`config.mk`:
```
export PLATFORM = asap7
export DESIGN_NAME = wts_envelope_scheduler
export DESIGN_NICKNAME = d
export VERILOG_FILES = /design/src/rtl/wts_envelope_scheduler.sv
export SDC_FILE = /design/constraint.sdc
export NUM_CORES = 1
export LEC_CHECK = 0
export CAP_MARGIN = 20
export CORE_ASPECT_RATIO = 0.7
export CORE_MARGIN = 0.5
export CORE_UTILIZATION = 40
export CORNER = BC
export DETAILED_ROUTE_END_ITERATION = 6
export DONT_BUFFER_PORTS = 1
export PLACE_DENSITY = 0.61
export SLEW_MARGIN = 30
export SYNTH_ARGS = -nofsm -noshare
export SYNTH_HDL_FRONTEND = slang
export SYNTH_SLANG_ARGS = --single-unit
```
`constraint.sdc`:
```
# times in ps, capacitances in fF
create_clock -name clk -period 220 [get_ports clk]
set_input_delay 22 -clock clk [delete_from_list [all_inputs] [get_ports clk]]
set_output_delay 22 -clock clk [all_outputs]
set_load 1 [all_outputs]
```
`src/rtl/wts_envelope_scheduler.sv`:
```
// -----------------------------------------------------------------------------
// wts_envelope_scheduler
//
// Purpose:
//   Time-multiplexes one external envelope generator across 8 channels. Each
//   sweep_start requests one service pass over channels 0..7, one channel per
//   cycle. In a channel's service cycle the block presents that channel's
//   stored context (counter/state/level) and its pending key requests to the
//   generator. At the clock edge that ends the cycle it stores the generator's
//   next context back into the channel.
//
// Ports:
//   clk                 system clock, rising edge
//   nreset              asynchronous active-low reset
//   sweep_start         pulse, request one pass over channels 0..7
//   key_on_req          per-channel key-on request pulses (bit n = channel n)
//   key_release_req     per-channel key-release request pulses
//   key_off_req         per-channel key-off request pulses
//   eg_key_on/_release/_off   pending request flags of the channel in service
//   eg_counter_in/state_in/level_in   stored context of the channel in service
//   eg_counter_out/state_out/level_out  next context from the generator
//   eg_ch               channel index in service
//   level_valid         pulse, level/level_ch carry a written-back level
//   level               written-back envelope level (0..128)
//   level_ch            channel of level
//   channel_active      bit n set while channel n's stored state is non-zero
//   busy                high while a pass is in progress
//   overrun             pulse, a sweep_start was dropped
// -----------------------------------------------------------------------------
module wts_envelope_scheduler (
  input  logic        clk,
  input  logic        nreset,
  input  logic        sweep_start,
  input  logic [7:0]  key_on_req,
  input  logic [7:0]  key_release_req,
  input  logic [7:0]  key_off_req,
  output logic        eg_key_on,
  output logic        eg_key_release,
  output logic        eg_key_off,
  output logic [15:0] eg_counter_in,
  output logic [2:0]  eg_state_in,
  output logic [7:0]  eg_level_in,
  input  logic [15:0] eg_counter_out,
  input  logic [2:0]  eg_state_out,
  input  logic [7:0]  eg_level_out,
  output logic [2:0]  eg_ch,
  output logic        level_valid,
  output logic [7:0]  level,
  output logic [2:0]  level_ch,
  output logic [7:0]  channel_active,
  output logic        busy,
  output logic        overrun
);

  localparam int NUM_CH = 8;

  typedef enum logic {
    IDLE  = 1'b0,
    SERVE = 1'b1
  } fsm_t;

  fsm_t        state_reg, state_next;
  logic [2:0]  ch_reg, ch_next;
  logic        sweep_pending_reg, sweep_pending_next;
  logic        overrun_reg, overrun_next;
  logic        serve;

  logic [7:0]  on_pend_reg, rel_pend_reg, off_pend_reg;
  logic [7:0]  service_mask;

  logic        level_valid_reg;
  logic [7:0]  level_reg;
  logic [2:0]  level_ch_reg;

  logic [15:0] counter_arr [NUM_CH];
  logic [2:0]  state_arr   [NUM_CH];
  logic [7:0]  level_arr   [NUM_CH];

  // ---------------------------------------------------------------------------
  // Pass sequencing
  // ---------------------------------------------------------------------------
  always_comb begin
    state_next         = state_reg;
    ch_next            = ch_reg;
    sweep_pending_next = sweep_pending_reg;
    overrun_next       = 1'b0;
    serve              = 1'b0;

    case (state_reg)
      IDLE: begin
        if (sweep_start) begin
          state_next = SERVE;
          ch_next    = 3'd0;
        end
      end

      SERVE: begin
        serve = 1'b1;
        // Only one request can be queued behind the running pass.
        if (sweep_start) begin
          if (sweep_pending_reg) begin
            overrun_next = 1'b1;
          end else begin
            sweep_pending_next = 1'b1;
          end
        end

        if (ch_reg == 3'd7) begin
          ch_next = 3'd0;
          // A request queued earlier, or arriving now on the last channel,
          // starts the next pass directly with no idle gap and is consumed.
          if (sweep_pending_reg || sweep_start) begin
            state_next         = SERVE;
            sweep_pending_next = 1'b0;
          end else begin
            state_next = IDLE;
          end
        end else begin
          ch_next = ch_reg + 3'd1;
        end
      end

      default: begin
        state_next = IDLE;
      end
    endcase
  end

  always_ff @(posedge clk or negedge nreset) begin
    if (!nreset) begin
      state_reg         <= IDLE;
      ch_reg            <= 3'd0;
      sweep_pending_reg <= 1'b0;
      overrun_reg       <= 1'b0;
    end else begin
      state_reg         <= state_next;
      ch_reg            <= ch_next;
      sweep_pending_reg <= sweep_pending_next;
      overrun_reg       <= overrun_next;
    end
  end

  // ---------------------------------------------------------------------------
  // Sticky request flags. The served channel's flags are cleared first and new
  // requests are OR-ed in afterwards, so a request landing in its own service
  // cycle survives until the next pass.
  // ---------------------------------------------------------------------------
  assign service_mask = serve ? (8'd1 << ch_reg) : 8'd0;

  always_ff @(posedge clk or negedge nreset) begin
    if (!nreset) begin
      on_pend_reg  <= 8'd0;
      rel_pend_reg <= 8'd0;
      off_pend_reg <= 8'd0;
    end else begin
      on_pend_reg  <= (on_pend_reg  & ~service_mask) | key_on_req;
      rel_pend_reg <= (rel_pend_reg & ~service_mask) | key_release_req;
      off_pend_reg <= (off_pend_reg & ~service_mask) | key_off_req;
    end
  end

  // Flags pass through unfiltered; the generator decides priority.
  assign eg_key_on      = serve & on_pend_reg[ch_reg];
  assign eg_key_release = serve & rel_pend_reg[ch_reg];
  assign eg_key_off     = serve & off_pend_reg[ch_reg];

  // ---------------------------------------------------------------------------
  // Per-channel context storage. Held in flops because the whole context set
  // must clear asynchronously on reset.
  // ---------------------------------------------------------------------------
  genvar gi;
  generate
    for (gi = 0; gi < NUM_CH; gi++) begin : g_ch
      logic        wr_en;
      logic [15:0] ctx_counter_reg;
      logic [2:0]  ctx_state_reg;
      logic [7:0]  ctx_level_reg;

      assign wr_en = serve && (ch_reg == 3'(gi));

      always_ff @(posedge clk or negedge nreset) begin
        if (!nreset) begin
          ctx_counter_reg <= 16'd0;
          ctx_state_reg   <= 3'd0;
          ctx_level_reg   <= 8'd0;
        end else if (wr_en) begin
          ctx_counter_reg <= eg_counter_out;
          ctx_state_reg   <= eg_state_out;
          ctx_level_reg   <= eg_level_out;
        end
      end

      assign counter_arr[gi]    = ctx_counter_reg;
      assign state_arr[gi]      = ctx_state_reg;
      assign level_arr[gi]      = ctx_level_reg;
      assign channel_active[gi] = (ctx_state_reg != 3'd0);
    end
  endgenerate

  assign eg_counter_in = counter_arr[ch_reg];
  assign eg_state_in   = state_arr[ch_reg];
  assign eg_level_in   = level_arr[ch_reg];

  // ---------------------------------------------------------------------------
  // Write-back report, one cycle after each service cycle
  // ---------------------------------------------------------------------------
  always_ff @(posedge clk or negedge nreset) begin
    if (!nreset) begin
      level_valid_reg <= 1'b0;
      level_reg       <= 8'd0;
      level_ch_reg    <= 3'd0;
    end else begin
      level_valid_reg <= serve;
      if (serve) begin
        level_reg    <= eg_level_out;
        level_ch_reg <= ch_reg;
      end
    end
  end

  assign level_valid = level_valid_reg;
  assign level       = level_reg;
  assign level_ch    = level_ch_reg;
  assign eg_ch       = ch_reg;
  assign busy        = (state_reg == SERVE);
  assign overrun     = overrun_reg;

endmodule

```
==> results.md, run 1 <==
* Final GP Congestion at roughly 0.56
* P per Cell Area at approximately 45000 nW/um^2
* Setup TNS at -1530 ps
* Clock Sinks at around 260
* Seq/Total Area, Yosys at about half
* Worst hold-check path type: in2reg
* Total die area at ~530 sq um
* F_max at 3750 MHz
* Final count of negative-setup-slack endpoints at 59
* Post-route core utilization at between 50% and 60%
* Share of layout cells above drive strength 1 at 33.9%
* Die Width at approximately 27 um
* Fin crit period at 267 ps
* Slew Limit Fails at 0
* M2 WL at 2000 um
* TritonCTS clock tree: built
* Vias in the first global route at 12700
* Remaining Overflow, GRT at 0
* Critical path fanouts, max at 29
* Placement Setup Slack at 17.5 ps
* Top layer in use: M6
* Largest net degree at the start of global routing at 253
* Die height at 19.3 um
* Bufs on Longest Clock Path at 3
* H-tree levels at 1
* Layout net count at between 1500 and 2000
* Fin. Hold Viols at 0
* Final WL at approximately 5200 um
* Worst vdd ir at 0.0137 V
* #FFs+latches synth at 258
* P&R area growth vs syn at 23.8%
* Syn Area/Cell at between 0.1 and 0.15 sq um
* Mapped Area at approximately 190 sq um
* Critical Path Slowest Stage Cell: DFFASRHQNx1
* Max-cap violation count at 0
* RSZ-0062 raised after global routing: yes
* Startpoint Class: flip-flop
* Worst-path cell chain: BUFx6f, INVx3, BUFx12f, AO21x1, OA222x2, AOI21x1
* Worst setup margin at -46.6 ps
* FP Rows at 67
* Skew final at 7.25 ps
* Most frequent cells in the layout: DFFASRHQNx1 (258), TIEHIx1 (258), BUFx2 (246), AO21x1 (221), NAND2x1 (144)
* Crit share post-route at 121%
* HPWL Detailed at between 3000 and 4000 um
* Failing checks: setup timing
* CP Class: reg2out
* IO Port Bufs at 0
* Leakage at about 0.12 uW
* Slew HR at 29.6%
* M4 routed WL at 790 um
* Crit path largest cell delay at around 54 ps
* Crit. End Element: primary output
* Ys Warns at 1
* First-pass GRT wire length at between 7000 and 8000 um
* Residual DRC at 0
* Total GRT Usage at 11.4%
* Clock root buffer: BUFx8
* First-pass iteration count of the detailed router at 4
* # diodes at 0
* DR vias/cell at 7.41
* Num CTS Buffers at 15
* Clock transition at path regs at 15 ps
* Starting Density at between 40% and 50%
* WL per Instance at 2.59 um
* CP Data Arrival Time at 245 ps
* Clock Latency Late Sink at between 60 and 70 ps
* Max reg flops at 128
* WHS at 0.688 ps
* Initial DRC count at between 500 and 600
* I/O pins at 109
* Worst Tran Pin Value at 225 ps
* Outcome: finished, violations left
* Synth unique cells at 26
* Critical Path RT at 198 ps
* M3 routed WL at 2310 um
* Routed vias at 15000
* Post-Syn Instances at 1341
* Core area at about 470 sq um
* Post-route antenna net violation count at 0
## cell families after synthesis
| kind of cell | count (synthesis) | synth area share [%] |
|---|---|---|
| XOR/XNOR | 1 | 0.0835 |
| flip-flops | 258 | 50.9 |
| other | 1 | 0.0228 |
| AND/OR/NAND/NOR | 397 | 18.3 |
| AO/OA/AOI/OAI | 439 | 22.8 |
| buffers and inverters | 245 | 7.81 |
## final cells by class
cell class / count / area [sq um]
Clock buffer: 19 / 4.87
Clock inverter: 5 / 0.642
Fill cell: 2431 / 235
Inverter: 129 / 5.74
Multi-Input combinational cell: 837 / 79.6
Sequential cell: 258 / 97.8
Tap cell: 168 / 4.90
Tie cell: 258 / 11.3
Timing Repair Buffer: 348 / 32.8
## report_power, final
part           leakage (uW)  switching, uW  internal [uW]
logic                0.0849           2940           3130
clock network       0.00513            648            628
registers            0.0302            539           2920
## per-stage QoR
step / cell area (sq um) / total power [uW] / cells
3_3_place_gp: 206 / 8720 / 1715
5_1_grt: 238 / 11100 / 2022
4_1_cts: 232 / 10400 / 1990
2_1_floorplan: 203 / 8010 / 1598
3_5_place_dp: 206 / 8740 / 1715
6_report: 238 / 10800 / 2022
## final timing paths
kind	from	slack [ps]	cells after the start	endpoint
min in group asynchronous	nreset	3	5	rel_pend_reg[6]
setup / recovery	eg_ch[0]	-47	6	eg_state_in[2]
hold / removal	eg_state_out[0]	0.7	4	g_ch[7].ctx_state_reg[0]
hold reg to reg	level_ch[2]	39	1	level_ch[2]
setup reg to reg	eg_ch[0]	-15	7	off_pend_reg[3]
max in group asynchronous	nreset	18	7	g_ch[0].ctx_counter_reg[12]
## layer usage
layer	vias to the layer above	track usage, %
M2	8377	30.0
M1	5205	-
M3	1279	20.7
M7	-	0
M6	0	0
M5	2	1.85
M4	117	3.94
## Yosys cell counts, drive strengths merged
cell type	number	share of area, %
NOR2	87	4.0
DFFASRHQN	258	51
OA211	84	5.1
OR2	2	0.091
TIEHI	1	0.023
OR3	29	1.3
BUF	116	4.8
AOI21	5	0.30
XNOR2	1	0.084
AO21	222	10
AO221	1	0.076
INV	129	3.0
AOI211	3	0.27
AND3	37	1.7
OA21	91	4.8
OR4	3	0.16
OAI21	30	1.8
AND2	60	2.7
OA222	3	0.27
NAND2	149	6.8
AND4	30	1.6
## worst max-delay path: cells and delay by family (launching register included)
kind	cells	cell delay, ps
AOI/OAI and AO/OA	3	64
DFF	1	54
buffers and inverters	3	51
## repair_timing
item                       CTS  global route
gates cloned                 2            14
setup buffers                8            16
hold buffers               241             1
pin swaps                    1            13
setup endpoints to repair   30           142
hold endpoints to repair   416             1
gates resized for setup     24            51
Power figures use the tool's default switching activity.
==> run 2, diff against run 1 <==
- SETUP_SLACK_MARGIN: unset -> 2.0
==> results.md, run 2 (synthesis gave the netlist of run 1 again) <==
* Inst Count DP at 1715 (unchanged)
* Finished Layout Cells at 2017 (-0.25%)
* Critical path fanouts, max at 17 (-41%)
* CP Capture Point: eg_counter_in[2]
* Clock root buffer: BUFx8
* Clock transition at path regs at 16 ps (+2 ps)
* WL per Instance at 2.58 um (-0.44%)
* Cell area after layout at 237 sq um (-0.27%)
* Initial DRC count at 536 (+4.3%)
* Residual DRC at 0 (unchanged)
* Worst hold-check path type: in2reg
* DR vias/cell at 7.44 (+0.46%)
* Final count of negative-setup-slack endpoints at 59 (unchanged)
* F_max at 3720 MHz (-0.81%)
* Final GP Congestion at 0.559 (unchanged)
* Power Total at 10800 uW (-0.45%)
* Max reg flops at 128 (unchanged)
* Post-route antenna net violation count at 0 (unchanged)
* IO Port Bufs at 0 (unchanged)
* Worst vdd ir at 0.0137 V (+0.13%)
* CP Data Arrival Time at 247 ps (+2 ps)
* Startpoint Class: flip-flop
* Area of the multi-input gates at 79.6 sq um (about the same)
* Bufs on Longest Clock Path at 3 (unchanged)
* Leakage at 0.120 uW (-0.29%)
* WHS at 0.865 ps (+0.176 ps)
* Vias in the first global route at 12700 (-0.14%)
* # diodes at 0 (unchanged)
* Starting Density at 40.6% (unchanged)
* Largest net degree at the start of global routing at 253 (unchanged)
* Share of layout cells above drive strength 1 at 33.5% (-0.34 points)
* Most frequent cells in the layout: DFFASRHQNx1 (258), TIEHIx1 (258), BUFx2 (245), AO21x1 (221), NAND2x1 (147)
* Die Width at 27.2 um (unchanged)
* Total die area at 525 sq um (unchanged)
* Fin crit period at 269 ps (+2.18 ps)
* Total GRT Usage at 11.4% (about the same)
* Slew HR at 40.7% (+11 points)
* Slew Limit Fails at 0 (unchanged)
* Skew final at 6.27 ps (-0.981 ps)
* Seq. cell area at 97.8 sq um (unchanged)
* Clock Sinks at 258 (unchanged)
* H-tree levels at 1 (unchanged)
* Max-cap violation count at 0 (unchanged)
* Crit. End Element: primary output
* RSZ-0062 raised after global routing: yes
* P&R area growth vs syn at 23.5%
* Fin. Hold Viols at 0 (unchanged)
* Reg2Reg Launch Point: eg_ch[0]
* Placed cell area at 206 sq um (unchanged)
* Core area at 473 sq um (unchanged)
* Clock Latency Late Sink at 64 ps (-2 ps)
* TritonCTS clock tree: built
* Layout fillers at 2426 (-0.21%)
* Routed vias at 15000 (+0.21%)
* Reg-to-reg endpoint: g_ch[3].ctx_counter_reg[10]
* Critical Path RT at 198 ps (about the same)
* Outcome: finished, violations left
* Crit path from: eg_ch[0]
* Num CTS Buffers at 15 (unchanged)
* FP Rows at 67 (unchanged)
* Worst Tran Pin Value at 190 ps (-35.5 ps)
* Crit share post-route at 122% (+0.99 points)
* Failing checks: setup timing
* Layout net count at 1896 (-0.26%)
* First-pass GRT wire length at 7480 um (about the same)
* Post-route core utilization at 50.1% (-0.14 points)
* Remaining Overflow, GRT at 0 (unchanged)
* CP Class: reg2out
* HPWL Detailed at 3030 um (unchanged)
* First-pass iteration count of the detailed router at 4 (unchanged)
* Die height at 19.3 um (unchanged)
* P per Cell Area at 45400 nW/um^2 (-0.18%)
* Worst setup margin at -48.7 ps (-2.18 ps)
* I/O pins at 109 (unchanged)
* Final WL at 5210 um (-0.69%)
* FF-to-FF setup slack at -20 ps (-4 ps)
* Worst Reg-to-Reg Cells at 7 (unchanged)
-- run 2: final cells by class --
class / count / share of cell area [%]
Multi-Input combinational cell: 837 / 33.6
Inverter: 129 / 2.42
Clock inverter: 5 / 0.271
Timing Repair Buffer: 343 / 13.6
Tap cell: 168 / 2.07
Sequential cell: 258 / 41.3
Clock buffer: 19 / 2.05
Tie cell: 258 / 4.76
-- run 2: worst min-delay path by stage --
stage                      start                         end  slack, ps  depth (start not counted)
5_1_grt          eg_state_out[0]    g_ch[7].ctx_state_reg[0]        0.6                          4
2_1_floorplan             nreset                        busy          5                          0
3_3_place_gp              nreset              on_pend_reg[7]          6                          0
4_1_cts        eg_counter_out[4]  g_ch[7].ctx_counter_reg[4]        0.2                          4
6_report         eg_state_out[0]    g_ch[7].ctx_state_reg[0]        0.9                          4
3_5_place_dp              nreset              on_pend_reg[6]          6                          0
-- run 2: layer usage --
| metal | vias up | track usage (%) | wire [um] |
|---|---|---|---|
| M7 | - | 0 | 0 |
| M6 | 0 | 0 | 2 |
| M5 | 2 | 1.85 | 144 |
| M4 | 119 | 3.94 | 770 |
| M3 | 1205 | 20.7 | 2270 |
| M2 | 8491 | 30.0 | 2020 |
| M1 | 5195 | - | - |
-- run 2: worst max-delay path, cell delays in order (launching register included) --
cell         delay (ps)
DFFASRHQNx1          55
BUFx6f               23
BUFx12f              19
NAND2x1               7
OA211x2              26
OR3x1                25
OA21x2               18
-- run 2: where the power goes --
part | leakage, uW | switching [uW] | internal, uW
Clock | 0.00513 | 650 | 628
Sequential | 0.0302 | 537 | 2920
Combinational | 0.0845 | 2930 | 3100
-- run 2: stage by stage --
| step | setup TNS, ps | setup slack, ps |
|---|---|---|
| CTS | -1129 | -43.4 |
| global placement | 0 | 16.5 |
| global route | -1957 | -52.7 |
| floorplan | 0 | 35.3 |
| detailed placement | 0 | 17.5 |
| finish | -1709 | -48.7 |
-- run 2: repair_timing --
action                                  4_1_cts  5_1_grt
setup buffers                                 8       16
endpoints found under the setup margin       30      159
pin swaps                                     1        8
resized for setup                            24       46
gates cloned                                  2       11
endpoints found under the hold margin       416        1
hold buffers                                239        1
==> run 3, diff against run 2 <==
- PLACE_DENSITY: 0.61 -> 0.63
- SETUP_SLACK_MARGIN: 2.0 -> unset
- clock period: 220 -> 217 ps (I/O delays scaled with it)
==> results.md, run 3 (synthesis gave the netlist of run 1 again) <==
* Outcome: finished, violations left
* Failing checks: setup timing
* Die height at 19.3 um (unchanged)
* CP Data Arrival Time at 250 ps (+4 ps)
* Total GRT Usage at 11.3% (-0.17 points)
* Startpoint Class: flip-flop
* Worst setup margin at -55.1 ps (-6.34 ps)
* Final count of negative-setup-slack endpoints at 138 (+130%)
* Slew HR at 15.0% (-26 points)
* Fin crit period at 272 ps
* Routed vias at 15000 (-0.35%)
* Largest net degree at the start of global routing at 132 (-48%)
* Finished Layout Cells at 2017 (unchanged)
* WL per Instance at 2.54 um (-1.7%)
* First-pass iteration count of the detailed router at 4 (unchanged)
* M3 routed WL at 2320 um (+2.4%)
* Cell area after layout at 238 sq um (+0.36%)
* Most frequent cells in the layout: DFFASRHQNx1 (258), TIEHIx1 (258), BUFx2 (251), AO21x1 (221), NAND2x1 (140)
* Vias in the first global route at 12700 (-0.17%)
* Residual DRC at 0 (unchanged)
* Crit. End Element: primary output
* RSZ-0062 raised after global routing: yes
* I/O pins at 109 (unchanged)
* FP Rows at 67 (unchanged)
* Share of layout cells above drive strength 1 at 34.0% (+0.49 points)
* Starting Density at 40.6% (unchanged)
* M2 WL at 1940 um (-3.7%)
* M4 routed WL at 738 um (-4.2%)
* Combinational share of power at 55.1% (-0.9 points)
* P&R area growth vs syn at 23.9%
* Seq pwr share at 32.2% (about the same)
* Fin. Hold Viols at 0 (unchanged)
* Placed cell area at 207 sq um (about the same)
* Pint at 6770 uW (+1.8%)
* FF-to-FF setup slack at -18 ps (+2 ps)
* Skew final at 5.98 ps (-0.284 ps)
* Worst vdd ir at 0.0172 V (+26%)
* Num CTS Buffers at 15 (unchanged)
* CP Class: reg2out
* Clock Latency Late Sink at 65 ps (about the same)
* Slew Limit Fails at 0 (unchanged)
* Initial DRC count at 410 (-24%)
* DR vias/cell at 7.42 (-0.35%)
* Clk pwr share at 12.7% (+0.8 points)
* Critical path fanouts, max at 28 (+11)
* Layout fillers at 2449 (+0.95%)
* Post-route antenna net violation count at 0 (unchanged)
* Net Sw Power at 4180 uW (+1.6%)
* IO Port Bufs at 0 (unchanged)
* Net Sw Frac at 38.2% (-0.045 points)
* Clock root buffer: BUFx8
* Crit share post-route at 125%
* F_max at 3680 MHz
* Die Width at 27.2 um (unchanged)
* Clock Sinks at 258 (unchanged)
* Worst Tran Pin Value at 272 ps (+82.5 ps)
* Final GP Congestion at 0.557 (-0.30%)
* First-pass GRT wire length at 7380 um (-1.3%)
* Critical Path RT at 195 ps (-3 ps)
* Max reg flops at 128 (unchanged)
* # diodes at 0 (unchanged)
* Clock transition at path regs at 15 ps (about the same)
* Inst Count DP at 1712 (-0.17%)
* Max-cap violation count at 0 (unchanged)
* H-tree levels at 1 (unchanged)
* Leakage at 0.120 uW (+0.50%)
* Total die area at 525 sq um (unchanged)
* Remaining Overflow, GRT at 0 (unchanged)
* P per Cell Area at 46000 nW/um^2 (+1.4%)
* Worst hold-check path type: in2async
* TritonCTS clock tree: built
* HPWL Detailed at 2960 um (-2.2%)
* Final WL at 5120 um (-1.7%)
* Bufs on Longest Clock Path at 3 (unchanged)
* Layout net count at 1894 (-0.11%)
* Core area at 473 sq um (unchanged)
==> run 3: cell count changes in the layout (fill, tap and decap cells not counted), moves of 3 or more <==
cell | before | now
BUFx4f | 4 | 14
NAND2x1 | 147 | 140
BUFx3 | 44 | 36
BUFx6f | 30 | 15
BUFx2 | 245 | 251
BUFx12 | 0 | 3
NAND2x2 | 2 | 9
==> run 3: area by class of cell <==
type | instances | area (sq um) | share of cell area (%)
clock buffer | 20 | 5.32 | 2.24
clock inverter | 6 | 0.889 | 0.374
inverter | 129 | 5.70 | 2.40
multi-input combinational | 837 | 79.9 | 33.6
sequential | 258 | 97.8 | 41.1
tap | 168 | 4.90 | 2.06
tie | 258 | 11.3 | 4.74
timing repair buffer | 341 | 32.1 | 13.5
==> run 3: per-layer routing <==
| layer | up-vias | GRT usage [%] | share of wire [%] |
|---|---|---|---|
| M7 | - | 0 | 0 |
| M1 | 5193 | - | - |
| M6 | 0 | 0 | 0 |
| M3 | 1206 | 21.0 | 45 |
| M5 | 0 | 1.43 | 2.1 |
| M2 | 8455 | 29.7 | 38 |
| M4 | 106 | 3.33 | 14 |
==> run 3: through the flow <==
stage	setup TNS, ps	power (uW)	util (%)	setup slack, ps	hold WS (ps)
3_5_place_dp	0	8840	43.7	16.0	5.60
2_1_floorplan	0	8120	-	32.6	4.80
3_3_place_gp	0	8810	43.6	16.1	5.64
5_1_grt	-2059	11300	50.3	-56.3	0.905
6_report	-3138	11000	50.3	-55.1	1.57
4_1_cts	-1233	10600	49.3	-44.9	0.162
==> run 3: repair_timing <==
item / 4_1_cts / 5_1_grt
gates resized for setup: 30 / 46
hold buffers: 247 / 3
setup buffers: 3 / 9
endpoints found under the setup margin: 30 / 84
pin swaps: 0 / 9
endpoints found under the hold margin: 381 / 3
cloned: 6 / 9
==> run 3: critical path, stage by stage (launching register included) <==
cell	delay (ps)
DFFASRHQNx1	55
BUFx6f	22
BUFx12f	16
OA211x2	37
AO21x1	20
AO21x1	21
==> run 3: power by group through the flow <==
stage               Clock (uW)  Combinational, uW  Sequential (uW)
floorplan                    0               4650             3470
global placement             0               5270             3540
detailed placement           0               5300             3540
CTS                       1400               5740             3510
global route              1450               6260             3560
finish                    1400               6030             3520
==> run 3: path summary, 6_finish.rpt <==
kind / endpoint / cells past startpoint / startpoint
hold / removal: on_pend_reg[6] / 5 / nreset
hold reg to reg: level_ch[0] / 1 / level_ch[0]
setup / recovery: eg_key_on / 5 / eg_ch[1]
max in group asynchronous: g_ch[4].ctx_counter_reg[12] / 9 / nreset
min in group clk: off_pend_reg[5] / 5 / key_off_req[5]
setup reg to reg: g_ch[3].ctx_level_reg[2] / 8 / eg_ch[1]
